<file path="config.mk">
export PLATFORM = asap7
export DESIGN_NAME = ttfir_coef_loader
export DESIGN_NICKNAME = d
export VERILOG_FILES = /design/src/rtl/ttfir_pkg.sv /design/src/rtl/ttfir_coef_stage.sv /design/src/rtl/ttfir_coef_loader.sv
export SDC_FILE = /design/constraint.sdc
export NUM_CORES = 1
export LEC_CHECK = 0
export BUFFER_PORTS_ARGS = -buffer_cell BUFx2_ASAP7_75t_R
export CAP_MARGIN = 20
export CORE_UTILIZATION = 50
export CORNER = TC
export CTS_BUF_LIST = BUFx16f_ASAP7_75t_R
export DETAILED_ROUTE_END_ITERATION = 16
export HOLD_SLACK_MARGIN = 2.0
export PLACE_DENSITY = 0.71
export REMOVE_ABC_BUFFERS = 1
export SLEW_MARGIN = 10
export SYNTH_ARGS = -nofsm -noshare
export SYNTH_HDL_FRONTEND = slang
export SYNTH_SLANG_ARGS = --single-unit
</file>
<file path="constraint.sdc">
# times in ps, capacitances in fF
create_clock -name clk -period 350 [get_ports clk]
set_clock_uncertainty 10 [all_clocks]
set_input_delay 52.5 -clock clk [delete_from_list [all_inputs] [get_ports clk]]
set_output_delay 52.5 -clock clk [all_outputs]
set_load 1 [all_outputs]
</file>
<file path="src/rtl/ttfir_pkg.sv">
// Shared constants, state encodings and sizing helpers for the ttfir coefficient path.
// No logic; sizing functions are evaluated at elaboration only.
package ttfir_pkg;

    localparam int N_TAPS_DEF  = 10;
    localparam int BW_COEF_DEF = 4;
    localparam int BW_CFG_DEF  = 2;

    localparam logic [1:0] ST_IDLE  = 2'd0;
    localparam logic [1:0] ST_LOAD  = 2'd1;
    localparam logic [1:0] ST_FLUSH = 2'd2;
    localparam logic [1:0] ST_RUN   = 2'd3;

    function automatic int beats_f(input int bw_coef, input int bw_cfg);
        return bw_coef / bw_cfg;
    endfunction

    function automatic int total_f(input int n_taps, input int bw_coef, input int bw_cfg);
        return n_taps * beats_f(bw_coef, bw_cfg);
    endfunction

    // Counter width for values 0..range-1, never narrower than one bit.
    function automatic int cnt_w(input int range);
        return (range > 1) ? $clog2(range) : 1;
    endfunction

endpackage

</file>
<file path="src/rtl/ttfir_coef_stage.sv">
// Staging bank for serial coefficient beats with beat/tap counters and a last-beat flag.
// Latency: a written beat is visible on stage the next cycle; stage_nxt merges the current beat combinationally.
// Backpressure: none; every we cycle consumes one beat.
module ttfir_coef_stage
    import ttfir_pkg::*;
#(
    parameter int N_TAPS  = N_TAPS_DEF,
    parameter int BW_COEF = BW_COEF_DEF,
    parameter int BW_CFG  = BW_CFG_DEF
) (
    input  logic                        clk,
    input  logic                        rst,
    input  logic                        we,
    input  logic                        clr,
    input  logic [BW_CFG-1:0]           din,
    output logic [N_TAPS*BW_COEF-1:0]   stage,
    output logic [N_TAPS*BW_COEF-1:0]   stage_nxt,
    output logic                        last
);

    localparam int BEATS = beats_f(BW_COEF, BW_CFG);
    localparam int BW_B  = cnt_w(BEATS);
    localparam int BW_T  = cnt_w(N_TAPS);

    logic [BW_B-1:0] beat_cnt;
    logic [BW_T-1:0] tap_cnt;
    logic            beat_wrap;

    assign beat_wrap = (beat_cnt == BW_B'(BEATS - 1));
    assign last      = beat_wrap && (tap_cnt == BW_T'(N_TAPS - 1));

    // Beats fill each tap least-significant chunk first, tap 0 first.
    always_comb begin
        stage_nxt = stage;
        for (int t = 0; t < N_TAPS; t++) begin
            for (int b = 0; b < BEATS; b++) begin
                if (tap_cnt == BW_T'(t) && beat_cnt == BW_B'(b)) begin
                    stage_nxt[(t*BEATS + b)*BW_CFG +: BW_CFG] = din;
                end
            end
        end
    end

    always_ff @(posedge clk or posedge rst) begin
        if (rst) begin
            stage    <= '0;
            beat_cnt <= '0;
            tap_cnt  <= '0;
        end else if (clr) begin
            stage    <= '0;
            beat_cnt <= '0;
            tap_cnt  <= '0;
        end else if (we) begin
            stage <= stage_nxt;
            if (beat_wrap) begin
                beat_cnt <= '0;
                tap_cnt  <= last ? '0 : tap_cnt + BW_T'(1);
            end else begin
                beat_cnt <= beat_cnt + BW_B'(1);
            end
        end
    end

endmodule

</file>
<file path="src/rtl/ttfir_coef_loader.sv">
// Assembles serial coefficient beats, commits them atomically, flushes the FIR delay line, then runs.
// Latency: commit/abort visible one cycle after the deciding edge; flush lasts N_TAPS cycles.
// Backpressure: none; a beat is taken on every cfg_valid cycle in LOAD, beats outside LOAD are ignored.
module ttfir_coef_loader
    import ttfir_pkg::*;
#(
    parameter int N_TAPS  = N_TAPS_DEF,
    parameter int BW_coef = BW_COEF_DEF,
    parameter int BW_cfg  = BW_CFG_DEF
) (
    input  logic                        clk,
    input  logic                        rst,
    input  logic                        cfg_mode,
    input  logic                        cfg_valid,
    input  logic [BW_cfg-1:0]           cfg_data,
    output logic [N_TAPS*BW_coef-1:0]   coef_out,
    output logic                        fir_en,
    output logic                        flush,
    output logic                        load_busy,
    output logic                        load_done,
    output logic                        load_err
);

    localparam int BW_F = cnt_w(N_TAPS);

    logic [1:0]                  state_q;
    logic [1:0]                  state_d;
    logic [BW_F-1:0]             fcnt_q;
    logic                        stg_we;
    logic                        stg_clr;
    logic                        stg_last;
    logic                        commit;
    logic                        abort;
    logic [N_TAPS*BW_coef-1:0]   stg_bank;
    logic [N_TAPS*BW_coef-1:0]   stg_nxt;

    ttfir_coef_stage #(
        .N_TAPS  (N_TAPS),
        .BW_COEF (BW_coef),
        .BW_CFG  (BW_cfg)
    ) u_stage (
        .clk       (clk),
        .rst       (rst),
        .we        (stg_we),
        .clr       (stg_clr),
        .din       (cfg_data),
        .stage     (stg_bank),
        .stage_nxt (stg_nxt),
        .last      (stg_last)
    );

    always_comb begin
        state_d = state_q;
        stg_we  = 1'b0;
        stg_clr = 1'b0;
        commit  = 1'b0;
        abort   = 1'b0;
        case (state_q)
            ST_IDLE: state_d = cfg_mode ? ST_LOAD : ST_FLUSH;
            ST_LOAD: begin
                // Dropping cfg_mode wins over a coincident beat.
                if (!cfg_mode) begin
                    abort   = 1'b1;
                    stg_clr = 1'b1;
                    state_d = ST_FLUSH;
                end else if (cfg_valid) begin
                    stg_we = 1'b1;
                    if (stg_last) begin
                        commit  = 1'b1;
                        state_d = ST_FLUSH;
                    end
                end
            end
            ST_FLUSH: begin
                if (fcnt_q == BW_F'(N_TAPS - 1)) begin
                    state_d = ST_RUN;
                end
            end
            ST_RUN: begin
                if (cfg_mode) begin
                    state_d = ST_LOAD;
                end
            end
            default: state_d = ST_IDLE;
        endcase
    end

    // Outputs are registered from the next state so they track state_q exactly.
    always_ff @(posedge clk or posedge rst) begin
        if (rst) begin
            state_q   <= ST_IDLE;
            fcnt_q    <= '0;
            coef_out  <= '0;
            fir_en    <= 1'b0;
            flush     <= 1'b0;
            load_busy <= 1'b0;
            load_done <= 1'b0;
            load_err  <= 1'b0;
        end else begin
            state_q   <= state_d;
            fcnt_q    <= (state_q == ST_FLUSH && state_d == ST_FLUSH) ? fcnt_q + BW_F'(1) : '0;
            fir_en    <= (state_d == ST_RUN);
            flush     <= (state_d == ST_FLUSH);
            load_busy <= (state_d == ST_LOAD);
            load_done <= commit;
            load_err  <= abort;
            if (commit) begin
                coef_out <= stg_nxt;
            end
        end
    end

endmodule

</file>
# After elaboration in Yosys (flattened, before gate mapping)
# Index checks and enable logic that the tools add are counted.
[classes]
muxes = 46
n_reduce_logical = 26
n_addsub = 3
bitwise = 1
n_eq_ne = 16
[op_table]
columns = ["cell", "n"]
rows = [
  ["$mux 40", 2],
  ["$mux 2", 26],
  ["$logic_and 1x1->1", 21],
  ["$mux 4", 5],
  ["$eq 4x3->1 const B", 4],
  ["$eq 4x4->1 const B", 3],
  ["$mux 1", 12],
  ["$add 4x1->4 const B", 2],
  ["$eq 2x2->1 const B", 4],
  ["$eq 4x2->1 const B", 2],
  ["$pmux 2 s4", 1],
  ["$eq 2x1->1 const B", 2],
  ["$eq 4x1->1 const B", 1],
  ["$logic_not 4->1", 1],
  ["$reduce_bool 2->1", 2],
  ["$logic_not 2->1", 1],
  ["$reduce_and 2->1", 1],
  ["$add 1x1->1 const B", 1],
  ["$not 1->1", 1],
]
[totals]
input_bits = 6
output_inout_bits = 45
ff_bits = 96

# Logic depth before layout (Yosys ltp)
# Gate-level depths: netlist (run 1).
[logic_depth]
ltp_word = 9
mapped_depth = 7

# By module
# From an unflattened synthesis (run 1), not the netlist that was laid out.
[unflattened]
cells_unflattened = 590
hier_area_um2 = 78.965
[modules_own_cells]
columns = ["mod", "seq_area_each_um2", "cells_per_inst", "instances", "area_each_um2"]
rows = [
  ["ttfir_coef_stage", 17.059, 366, 1, 45.533],
  ["ttfir_coef_loader", 19.333, 224, 1, 33.432],
]

# Worst setup path before layout (run 1)
# Ideal clock, no wire load.
[synth_timing]
path_kind = "register to register"
from = "register u_stage.beat_cnt"
to = "register coef_out[26]"
arrival_ps = 225.8
path_buffers = 1
path_slack_ps = 95.2
synth_period_minus_slack_ps = 254.8
stages_incl_launch_ff = 6
cell_sequence = "DFFASRHQNx1 -> INVx1 -> BUFx2 -> AND5x2 -> AND2x2 -> OA31x2"
[synth_between]
elab_chain_cells = 5
[synth_lines]
columns = ["item", "line_no", "text"]
rows = [
  ["start: declaration", "ttfir_coef_stage.sv:25", "logic [BW_B-1:0] beat_cnt;"],
  ["start signal: assignment", "ttfir_coef_stage.sv:59", "beat_cnt <= beat_cnt + BW_B'(1);"],
  ["$logic_and 1x1->1", "ttfir_coef_stage.sv:30", "assign last = beat_wrap && (tap_cnt == BW_T'(N_TAPS - 1));"],
  ["$mux 1", "ttfir_coef_loader.sv:68", "if (stg_last) begin"],
  ["$mux 1", "ttfir_coef_loader.sv:66", "end else if (cfg_valid) begin"],
  ["$mux 1", "ttfir_coef_loader.sv:62", "if (!cfg_mode) begin"],
  ["$mux 1", "ttfir_coef_loader.sv:58", "case (state_q)"],
  ["end signal: assignment", "ttfir_coef_loader.sv:108", "coef_out <= stg_nxt;"],
  ["end: declaration", "ttfir_coef_loader.sv:16", "output logic [N_TAPS*BW_coef-1:0] coef_out,"],
]
# Parallel ways exist; a longest one is shown, timed or not.
# A chain may end at the register's enable or synchronous reset.

# Worst setup path after layout (run 1)
[layout_timing]
from = "register u_stage.tap_cnt[2]"
to = "register coef_out[27]"
[layout_between]
elab_chain_cells = 6
[layout_lines]
columns = ["item", "line_no", "text"]
rows = [
  ["start: declaration", "ttfir_coef_stage.sv:26", "logic [BW_T-1:0] tap_cnt;"],
  ["start signal: assignment", "ttfir_coef_stage.sv:57", "tap_cnt <= last ? '0 : tap_cnt + BW_T'(1);"],
  ["$eq 4x4->1", "ttfir_coef_stage.sv:30", ""],
  ["$logic_and 1x1->1", "ttfir_coef_stage.sv:30", ""],
  ["$mux 1", "ttfir_coef_loader.sv:68", ""],
  ["$mux 1", "ttfir_coef_loader.sv:66", ""],
  ["$mux 1", "ttfir_coef_loader.sv:62", ""],
  ["$mux 1", "ttfir_coef_loader.sv:58", ""],
]
# Parallel ways exist; a longest one is shown, timed or not.

==> reports/qor.yml, run 1 <==
worst_setup_path:
  cp_cell_sequence: "AND5x2 -> NAND2x2 -> BUFx3 -> OA31x2"
  worstPathArrival_ps: 318
  critPathCaptureType: "flop"
  slowest_stage: "DFFASRHQNx1"
  crit_family: "flip-flops"
  r2r-end: "coef_out[27]$_DFFE_PP0P_"
  reg2reg_slack_ps: 49
  cp_max_fo: 28
  start_kind: "flop"
  cp_num_cells: 4
  r2r-start: "u_stage.tap_cnt[2]$_DFFE_PP0P_"
  max_stage_delay_ps: 84
  required_ps: 368
  rr_worst_depth: 4
  criticalPathCategory: "flop to flop"
  critical_path_buf_inv_count: 1
global_routing:
  overflow: 0
  grt_busiest_layer: "M2"
  grt_use_total_pct: 8.65
  use_m4_pct: 2.01
  grt_pass1_vias: 4813
  m2_usage_pct: 19.5
  grt_pass1_wl_mm: 2.33
  grt_util_m3_pct: 18.0
  grt_max_degree: 48
power:
  p_leak_nw: 66.2
  cellPowerDensity_mw_per_mm2: 8160
  ir_drop_v: 0.00288
  total_power_mw: 0.702
routing:
  vias: 5264
  viasPerCell: 7.18
  drtAntennaViolNets: 0
  drtIter0Drc: 129
  wire_per_inst_um: 1.95
  routed_wl_mm: 1.43
  drc: 0
  first_pass_iters: 4
cts:
  cts_tree: "built"
  clkTransAtPathRegs_ps: 12
  max-clock-path-buffers: 2
  clock-sinks: 94
  root_buffer: "BUFx16f"
  cts_setup_buffers: 0
  clock_latency_ps: 48
  ctsHoldBuffers: 0
  htreeDepth: 3
  cts_buffers: 9
  cts_resized: 0
die:
  num_rows: 45
  die_area_um2: 205
  io-pin-count: 51
  start_util_pct: 50.8
  dieHeight_um: 14.3
  coreArea_um2: 149
  die_w_um: 14.3
sta:
  setup_violations: 0
  fin_crit_ps: 301
  fin_setup_tns_ps: 0
  rsz0062_at_grt: "false"
  fmax_ghz: 3.33
  timing.final.crit_share_pct: 85.9
  worst_slack_ps: 49.3
  tightest_slew_ps: 151
  hold_violations: 0
  slew_viol_final: 0
  worst_hold_slack_ps: 15.0
  slew_headroom_pct: 52.7
placed_design:
  dpl.hpwl_um: 988
  port_buffers: 50
  place_congestion: 0.565
  pre_cts_ws_ps: 51.6
hold_path:
  min_path_cells: 2
  worstHoldPathType: "primary input to flop"
  hp-start: "cfg_mode"
  hold_end: "fir_en$_DFF_PP0_"
yosys:
  ys.warnings.count: 1
  dominantRegCellSynth: "DFFASRHQNx1"
  syn_inst: 514
  synth_cell_types: 38
  synth_seq_area_share_pct: 47.1
  synth-seq-cells: 94
  yosys-top-cells-count: "94 x DFFASRHQNx1, 94 x INVx1, 45 x OA21x2, 36 x AO32x1, 28 x AO21x1"
  synth_top_cell_area_share_pct: 47.1
  ys_top_cells_by_area: "DFFASRHQNx1 47%, OA21x2 6.1%, AO32x1 5.5%"
  post-synth-top-area-cell: "DFFASRHQNx1"
  syn_area_um2: 75.7
  ys_async_sr_fraction_pct: 100
  syn_avg_cell_area_um2: 0.147
final_layout:
  syn_to_final_growth_pct: 13.7
  drive_above_1_share_pct: 26.7
  nFillCells: 778
  diodes: 0
  nets: 645
flow_run:
  cap_violations: 0
status:
  status: "complete, no violations"
## through the flow
step	area [um2]	utilization (%)	std cells
floorplan	74.8	-	561
global placement	82.9	55.6	718
detailed placement	82.9	55.6	718
CTS	86.1	57.8	733
global route	86.1	57.8	733
finish	86.1	57.8	733
## routing by layer
metal	vias up	routed length (um)
M7	-	0
M1	1955	-
M4	40	133
M3	324	744
M5	0	36
M6	0	0
M2	2945	512
## registers in the layout, indices dropped and copies added, names as in the netlist
name and count:
fcnt_q 4, load_err 1, load_done 1, load_busy 1
u_stage.tap_cnt 4, flush 1, coef_out 40, fir_en 1
u_stage.beat_cnt 1, u_stage.stage 38, state_q 2
## worst max-delay path by stage
stage                                               from                  endpoint  slack (ps)
after global placement    u_stage.tap_cnt[2]$_DFFE_PP0P_   coef_out[4]$_DFFE_PP0P_          58
after detailed placement  u_stage.tap_cnt[2]$_DFFE_PP0P_   coef_out[8]$_DFFE_PP0P_          52
after floorplan             u_stage.beat_cnt$_DFFE_PP0P_   coef_out[0]$_DFFE_PP0P_        -121
after CTS                 u_stage.tap_cnt[2]$_DFFE_PP0P_  coef_out[27]$_DFFE_PP0P_          53
final                     u_stage.tap_cnt[2]$_DFFE_PP0P_  coef_out[27]$_DFFE_PP0P_          49
after global routing                state_q[1]$_DFF_PP0_  coef_out[27]$_DFFE_PP0P_          43
## cell type report
type	count	area [um2]	area share [%]
clock buffer	9	2.89	3.35
sequential	94	35.6	41.4
tie	94	4.11	4.78
multi-input combinational	273	30.6	35.6
clock inverter	6	0.321	0.373
tap	90	2.62	3.05
inverter	100	4.51	5.23
timing repair buffer	67	5.37	6.23
## power breakdown
part	internal (mW)	total [mW]	switching (mW)
clock	0.180	0.299	0.119
sequential	0.216	0.227	0.0104
combinational	0.0596	0.177	0.117
total	0.456	0.702	0.246
## layout by cell type (no fill, tap or decap), types with 11 or more instances in the layout
cell,instances
AND4x1,14
TIEHIx1,94
AO32x1,36
AO21x1,28
OR4x1,17
AND3x1,16
BUFx2,50
AND2x2,15
OA21x2,45
OAI21x1,18
INVx1,95
OR5x1,11
NOR2x1,11
BUFx3,14
DFFASRHQNx1,94
AOI21x1,16
## logic make-up (layout without fill, tap and decap cells)
kind of cell,count (synthesis),in the layout,share of synthesized area [%]
DFF,94,94,47.1
and+or+nand+nor,111,111,15.9
buffers and inverters,146,182,12.4
other,1,94,0.0578
xor gates and xnor gates,3,3,0.636
AOI/OAI and AO/OA,159,159,23.9
Note: power is estimated with default switching activity, not from simulation.
==> run 2, diff against run 1 <==
--- a/config.mk
+++ b/config.mk
@@ -7,12 +7,12 @@
 export LEC_CHECK = 0
 export BUFFER_PORTS_ARGS = -buffer_cell BUFx2_ASAP7_75t_R
 export CAP_MARGIN = 20
-export CORE_UTILIZATION = 50
+export CORE_UTILIZATION = 60
 export CORNER = TC
 export CTS_BUF_LIST = BUFx16f_ASAP7_75t_R
 export DETAILED_ROUTE_END_ITERATION = 16
 export HOLD_SLACK_MARGIN = 2.0
-export PLACE_DENSITY = 0.71
+export PLACE_DENSITY = 0.82
 export REMOVE_ABC_BUFFERS = 1
 export SLEW_MARGIN = 10
 export SYNTH_ARGS = -nofsm -noshare
==> run 2 against run 1 <==
Against the previous run: critical path depth unchanged; fmax is 7.5% lower; largest cell class unchanged; clock power about the same; core utilization grew 12 points; worst setup slack worse by 24 ps; first-iteration DRC count grew 33%; hold slack got worse by 1.3 ps; highest routed layer unchanged; global-route usage is 1.4 points higher; combinational power is essentially flat; clock-buffer cell count stayed put.
==> reports/qor.yml, run 2 (same netlist as run 1, synthesis figures left out) <==
status:
  status: "complete, no violations"
routing:
  viasPerCell: 7.42
  drc: 0
  wire_per_inst_um: 1.95
  drtAntennaViolNets: 0
  vias: 5387
  routed_wl_mm: 1.41
  drtIter0Drc: 172
  first_pass_iters: 4
hold_path:
  hold_end: "fir_en$_DFF_PP0_"
  worstHoldPathType: "primary input to flop"
  min_path_cells: 2
  hp-start: "cfg_mode"
die:
  coreArea_um2: 124
  num_rows: 41
  die_area_um2: 175
  dieHeight_um: 13.2
  io-pin-count: 51
  start_util_pct: 61.2
  die_w_um: 13.2
worst_setup_path:
  required_ps: 367
  rr_worst_depth: 4
  r2r-start: "u_stage.tap_cnt[2]$_DFFE_PP0P_"
  cp_max_fo: 28
  cp_cell_sequence: "AND5x2 -> NAND2x2 -> BUFx3 -> OA31x2"
  critPathCaptureType: "flop"
  r2r-end: "coef_out[21]$_DFFE_PP0P_"
  start_kind: "flop"
  worstPathArrival_ps: 342
  reg2reg_slack_ps: 25
  slowest_stage: "DFFASRHQNx1"
  criticalPathCategory: "flop to flop"
  max_stage_delay_ps: 92
final_layout:
  nFillCells: 597
  final_cell_mix: "96 x INVx1, 94 x DFFASRHQNx1, 94 x TIEHIx1"
  top_regs: "coef_out: 40 flops, u_stage.stage: 38 flops"
  drive_above_1_share_pct: 26.7
  syn_to_final_growth_pct: 13.4
  seq_area_um2: 35.6
  final_util_pct: 69.4
  nets: 646
  multi_input_area_um2: 30.6
  diodes: 0
  regMostFlops: "coef_out"
  largest_reg_flops: 40
  final_common_cell: "INVx1"
cts:
  cts_buffers: 9
  root_buffer: "BUFx16f"
  cts_tree: "built"
  clock-sinks: 94
  cts_setup_buffers: 0
  clkTransAtPathRegs_ps: 11
  clock_latency_ps: 48
  cts_resized: 0
  htreeDepth: 3
  max-clock-path-buffers: 2
  ctsHoldBuffers: 1
placed_design:
  dpl.hpwl_um: 977
  place_congestion: 0.554
  port_buffers: 50
power:
  cellPowerDensity_mw_per_mm2: 8190
  p_leak_nw: 66.2
  total_power_mw: 0.703
  ir_drop_v: 0.00612
sta:
  tightest_slew_ps: 177
  slew_viol_final: 0
  fmax_ghz: 3.08
  hold_violations: 0
  worst_hold_slack_ps: 13.7
  rsz0062_at_grt: "false"
  timing.final.crit_share_pct: 92.8
  fin_crit_ps: 325
  slew_headroom_pct: 44.8
  setup_violations: 0
global_routing:
  grt_max_degree: 47
  overflow: 0
  grt_pass1_wl_mm: 2.35
  grt_pass1_vias: 4943
  grt_use_total_pct: 10.1
flow_run:
  cap_violations: 0
run 2: cell types whose count changed in the layout (fill, tap and decap cells not counted):
| cell | change |
|---|---|
| BUFx10 | -1 |
| BUFx2 | +1 |
| BUFx6f | +1 |
| INVx1 | +1 |
| INVx2 | -1 |
run 2: report_power, final:
part	switching, mW	internal (mW)	leakage (nW)	total, mW
sequential	0.0114	0.216	14.4	0.228
combinational	0.117	0.0594	46.9	0.176
clock	0.119	0.180	4.83	0.299
total	0.248	0.455	66.2	0.703
run 2: worst max-delay path by stage:
stage | startpoint | end | slack (ps) | cells after the start
after floorplan | u_stage.beat_cnt$_DFFE_PP0P_ | coef_out[0]$_DFFE_PP0P_ | -121 | 5
after global placement | u_stage.tap_cnt[2]$_DFFE_PP0P_ | coef_out[23]$_DFFE_PP0P_ | 42 | 4
after detailed placement | u_stage.tap_cnt[2]$_DFFE_PP0P_ | coef_out[21]$_DFFE_PP0P_ | 35 | 4
after CTS | u_stage.tap_cnt[2]$_DFFE_PP0P_ | coef_out[21]$_DFFE_PP0P_ | 32 | 4
after global routing | u_stage.tap_cnt[2]$_DFFE_PP0P_ | coef_out[21]$_DFFE_PP0P_ | 19 | 4
final | u_stage.tap_cnt[2]$_DFFE_PP0P_ | coef_out[21]$_DFFE_PP0P_ | 25 | 4
run 2: final cells by class:
| type | count | share of cell area, % |
|---|---|---|
| Sequential cell | 94 | 41.5 |
| Multi-Input combinational cell | 273 | 35.7 |
| Timing Repair Buffer | 68 | 6.27 |
| Inverter | 100 | 5.25 |
| Tie cell | 94 | 4.79 |
| Clock buffer | 9 | 3.36 |
| Tap cell | 82 | 2.79 |
| Clock inverter | 6 | 0.357 |
run 2: worst max-delay path: cells and delay by family, from the launching register on:
family,cells,cell delay (ps)
flip-flops,1,92
AND/OR/NAND/NOR,2,91
buffers and inverters,1,51
AO/OA/AOI/OAI,1,49
run 2: metal layers:
| layer | up-vias | global-route usage [%] | wire length (um) |
|---|---|---|---|
| M7 | - | 0 | 0 |
| M6 | 0 | 0 | 0 |
| M5 | 0 | 2.96 | 34 |
| M4 | 46 | 2.52 | 157 |
| M3 | 398 | 21.8 | 759 |
| M2 | 2986 | 22.1 | 461 |
| M1 | 1957 | - | - |
run 2: per-stage QoR:
stage	setup WS (ps)	instance area, um2	setup TNS [ps]	instances
CTS	32.3	85.8	0	726
global route	18.9	85.8	0	726
detailed placement	34.9	82.6	0	710
floorplan	-121	74.8	-3887	561
global placement	42.3	82.6	0	710
finish	25.1	85.8	0	726
==> run 3, diff against run 2 <==
--- a/config.mk
+++ b/config.mk
@@ -7,12 +7,14 @@
 export LEC_CHECK = 0
 export BUFFER_PORTS_ARGS = -buffer_cell BUFx2_ASAP7_75t_R
 export CAP_MARGIN = 20
-export CORE_UTILIZATION = 60
+export CELL_PAD_IN_SITES_DETAIL_PLACEMENT = 1
+export CELL_PAD_IN_SITES_GLOBAL_PLACEMENT = 2
+export CORE_UTILIZATION = 41
 export CORNER = TC
 export CTS_BUF_LIST = BUFx16f_ASAP7_75t_R
 export DETAILED_ROUTE_END_ITERATION = 16
 export HOLD_SLACK_MARGIN = 2.0
-export PLACE_DENSITY = 0.82
+export PLACE_DENSITY_LB_ADDON = 0.1
 export REMOVE_ABC_BUFFERS = 1
 export SLEW_MARGIN = 10
 export SYNTH_ARGS = -nofsm -noshare
==> constraint.sdc (replaced) <==
# times in ps, capacitances in fF
create_clock -name clk -period 315 [get_ports clk]
set_clock_uncertainty 10 [all_clocks]
set_input_delay 47.25 -clock clk [delete_from_list [all_inputs] [get_ports clk]]
set_output_delay 47.25 -clock clk [all_outputs]
set_load 1 [all_outputs]
==> run 3 against run 2 <==
Against the previous run: cell area is 1.1% higher; worst setup slack lost 3.8 ps; sequential share of layout area fell by 0.46 points; total power is 12% higher; sequential power is 10% higher; sequential cell count stayed put; routed wire length rose by 14%; clock power is 11% higher.
==> reports/qor.yml, run 3 (same netlist as run 1, synthesis figures left out) <==
routing:
  drtAntennaViolNets: 0
  m3_length_um: 838
  drc: 0
  m2_length_um: 630
  wl_m4_um: 103
  routed_wl_mm: 1.61
  first_pass_iters: 4
  wire_per_inst_um: 2.15
  viasPerCell: 7.07
  drtIter0Drc: 162
  vias: 5292
global_routing:
  grt_pass1_vias: 5054
  overflow: 0
  grt_use_total_pct: 8.20
  grt_max_degree: 50
  grt_pass1_wl_mm: 2.57
hold_path:
  worstHoldPathType: "primary input to flop"
  min_path_cells: 2
  hp-start: "cfg_mode"
  hold_end: "fir_en$_DFF_PP0_"
power:
  p_leak_nw: 66.8
  p_int_mw: 0.509
  comb_power_share_pct: 25.9
  total_power_mw: 0.788
  p_seq_share_pct: 31.9
  power_switching_mw: 0.280
  ir_drop_v: 0.00346
  p_sw_share_pct: 35.5
  power.share.clock_pct: 42.2
  cellPowerDensity_mw_per_mm2: 9080
flow_run:
  cap_violations: 0
die:
  dieHeight_um: 15.6
  coreArea_um2: 183
  num_rows: 50
  io-pin-count: 51
  start_util_pct: 41.4
  die_w_um: 15.6
  die_area_um2: 243
sta:
  tightest_slew_ps: 144
  slew_viol_final: 0
  rsz0062_at_grt: "false"
  hold_violations: 0
  setup_violations: 0
  fmax_ghz: 3.40
  timing.final.crit_share_pct: 93.2
  fin_crit_ps: 294
  slew_headroom_pct: 55.0
worst_setup_path:
  critPathCaptureType: "flop"
  cp_max_fo: 16
  start_kind: "flop"
  reg2reg_slack_ps: 21
  r2r-end: "coef_out[1]$_DFFE_PP0P_"
  r2r-start: "u_stage.tap_cnt[1]$_DFFE_PP0P_"
  required_ps: 346
  criticalPathCategory: "flop to flop"
  worstPathArrival_ps: 324
  rr_worst_depth: 5
final_layout:
  regMostFlops: "coef_out"
  design_area_um2: 86.8
  largest_reg_flops: 40
  syn_to_final_growth_pct: 14.7
  nFillCells: 1161
  diodes: 0
  nets: 651
  final_common_cell: "INVx1"
  top_regs: "coef_out: 40 flops, u_stage.stage: 38 flops"
  drive_above_1_share_pct: 27.1
  final_cell_mix: "97 x INVx1, 94 x DFFASRHQNx1, 94 x TIEHIx1"
cts:
  htreeDepth: 3
  clkTransAtPathRegs_ps: 12
  cts_setup_buffers: 0
  cts_tree: "built"
  ctsHoldBuffers: 0
  max-clock-path-buffers: 2
  cts_buffers: 9
  root_buffer: "BUFx16f"
  cts_resized: 0
  clock-sinks: 94
  clock_latency_ps: 49
status:
  status: "complete, no violations"
placed_design:
  place_congestion: 0.550
  place_area_um2: 83.6
  port_buffers: 50
  dpl.hpwl_mm: 1.11
-- run 3: per-layer routing --
layer / share of wire (%) / track usage, %
M2: 39 / 18.3
M3: 52 / 17.5
M4: 6.4 / 2.29
M5: 2.2 / 1.81
M6: 0 / 0
M7: 0 / 0
-- run 3: how the worst max path moves through the flow --
stage | end | start | depth (start not counted)
finish | coef_out[1]$_DFFE_PP0P_ | u_stage.tap_cnt[1]$_DFFE_PP0P_ | 5
floorplan | coef_out[0]$_DFFE_PP0P_ | u_stage.beat_cnt$_DFFE_PP0P_ | 5
CTS | coef_out[1]$_DFFE_PP0P_ | u_stage.tap_cnt[1]$_DFFE_PP0P_ | 5
global placement | coef_out[9]$_DFFE_PP0P_ | u_stage.tap_cnt[1]$_DFFE_PP0P_ | 5
detailed placement | coef_out[5]$_DFFE_PP0P_ | u_stage.tap_cnt[1]$_DFFE_PP0P_ | 5
global route | coef_out[1]$_DFFE_PP0P_ | u_stage.tap_cnt[1]$_DFFE_PP0P_ | 5
-- run 3: power groups by stage --
stage	Combinational (mW)	Sequential, mW	Clock, mW
4_1_cts	0.203	0.252	0.338
6_report	0.204	0.251	0.333
3_5_place_dp	0.203	0.256	0
3_3_place_gp	0.199	0.255	0
2_1_floorplan	0.131	0.277	0
5_1_grt	0.214	0.252	0.349
-- run 3: critical path: stages (launching register included) --
cell	delay, ps
DFFASRHQNx1	61
BUFx3	39
INVx2	29
OR5x1	77
OR4x1	47
OA21x2	19
-- run 3: layout make-up --
type	instances	area (um2)	area share, %
Multi-Input combinational cell	273	30.6	35.3
Clock buffer	9	2.89	3.33
Timing Repair Buffer	73	5.83	6.72
Clock inverter	6	0.292	0.336
Sequential cell	94	35.6	41.1
Tap cell	100	2.92	3.36
Tie cell	94	4.11	4.74
Inverter	100	4.51	5.19
-- run 3: through the flow --
step | setup TNS [ps] | utilization (%) | worst slack, ps | hold WS, ps | cells
final | 0 | 47.4 | 21.3 | 7.99 | 749
after global routing | 0 | 47.4 | 9.64 | 7.46 | 749
after CTS | 0 | 47.4 | 23.7 | 6.49 | 749
after detailed placement | 0 | 45.7 | 22.6 | 46.8 | 734
after global placement | 0 | 45.7 | 28.1 | 46.5 | 734
after floorplan | -6206 | - | -156 | 33.6 | 561
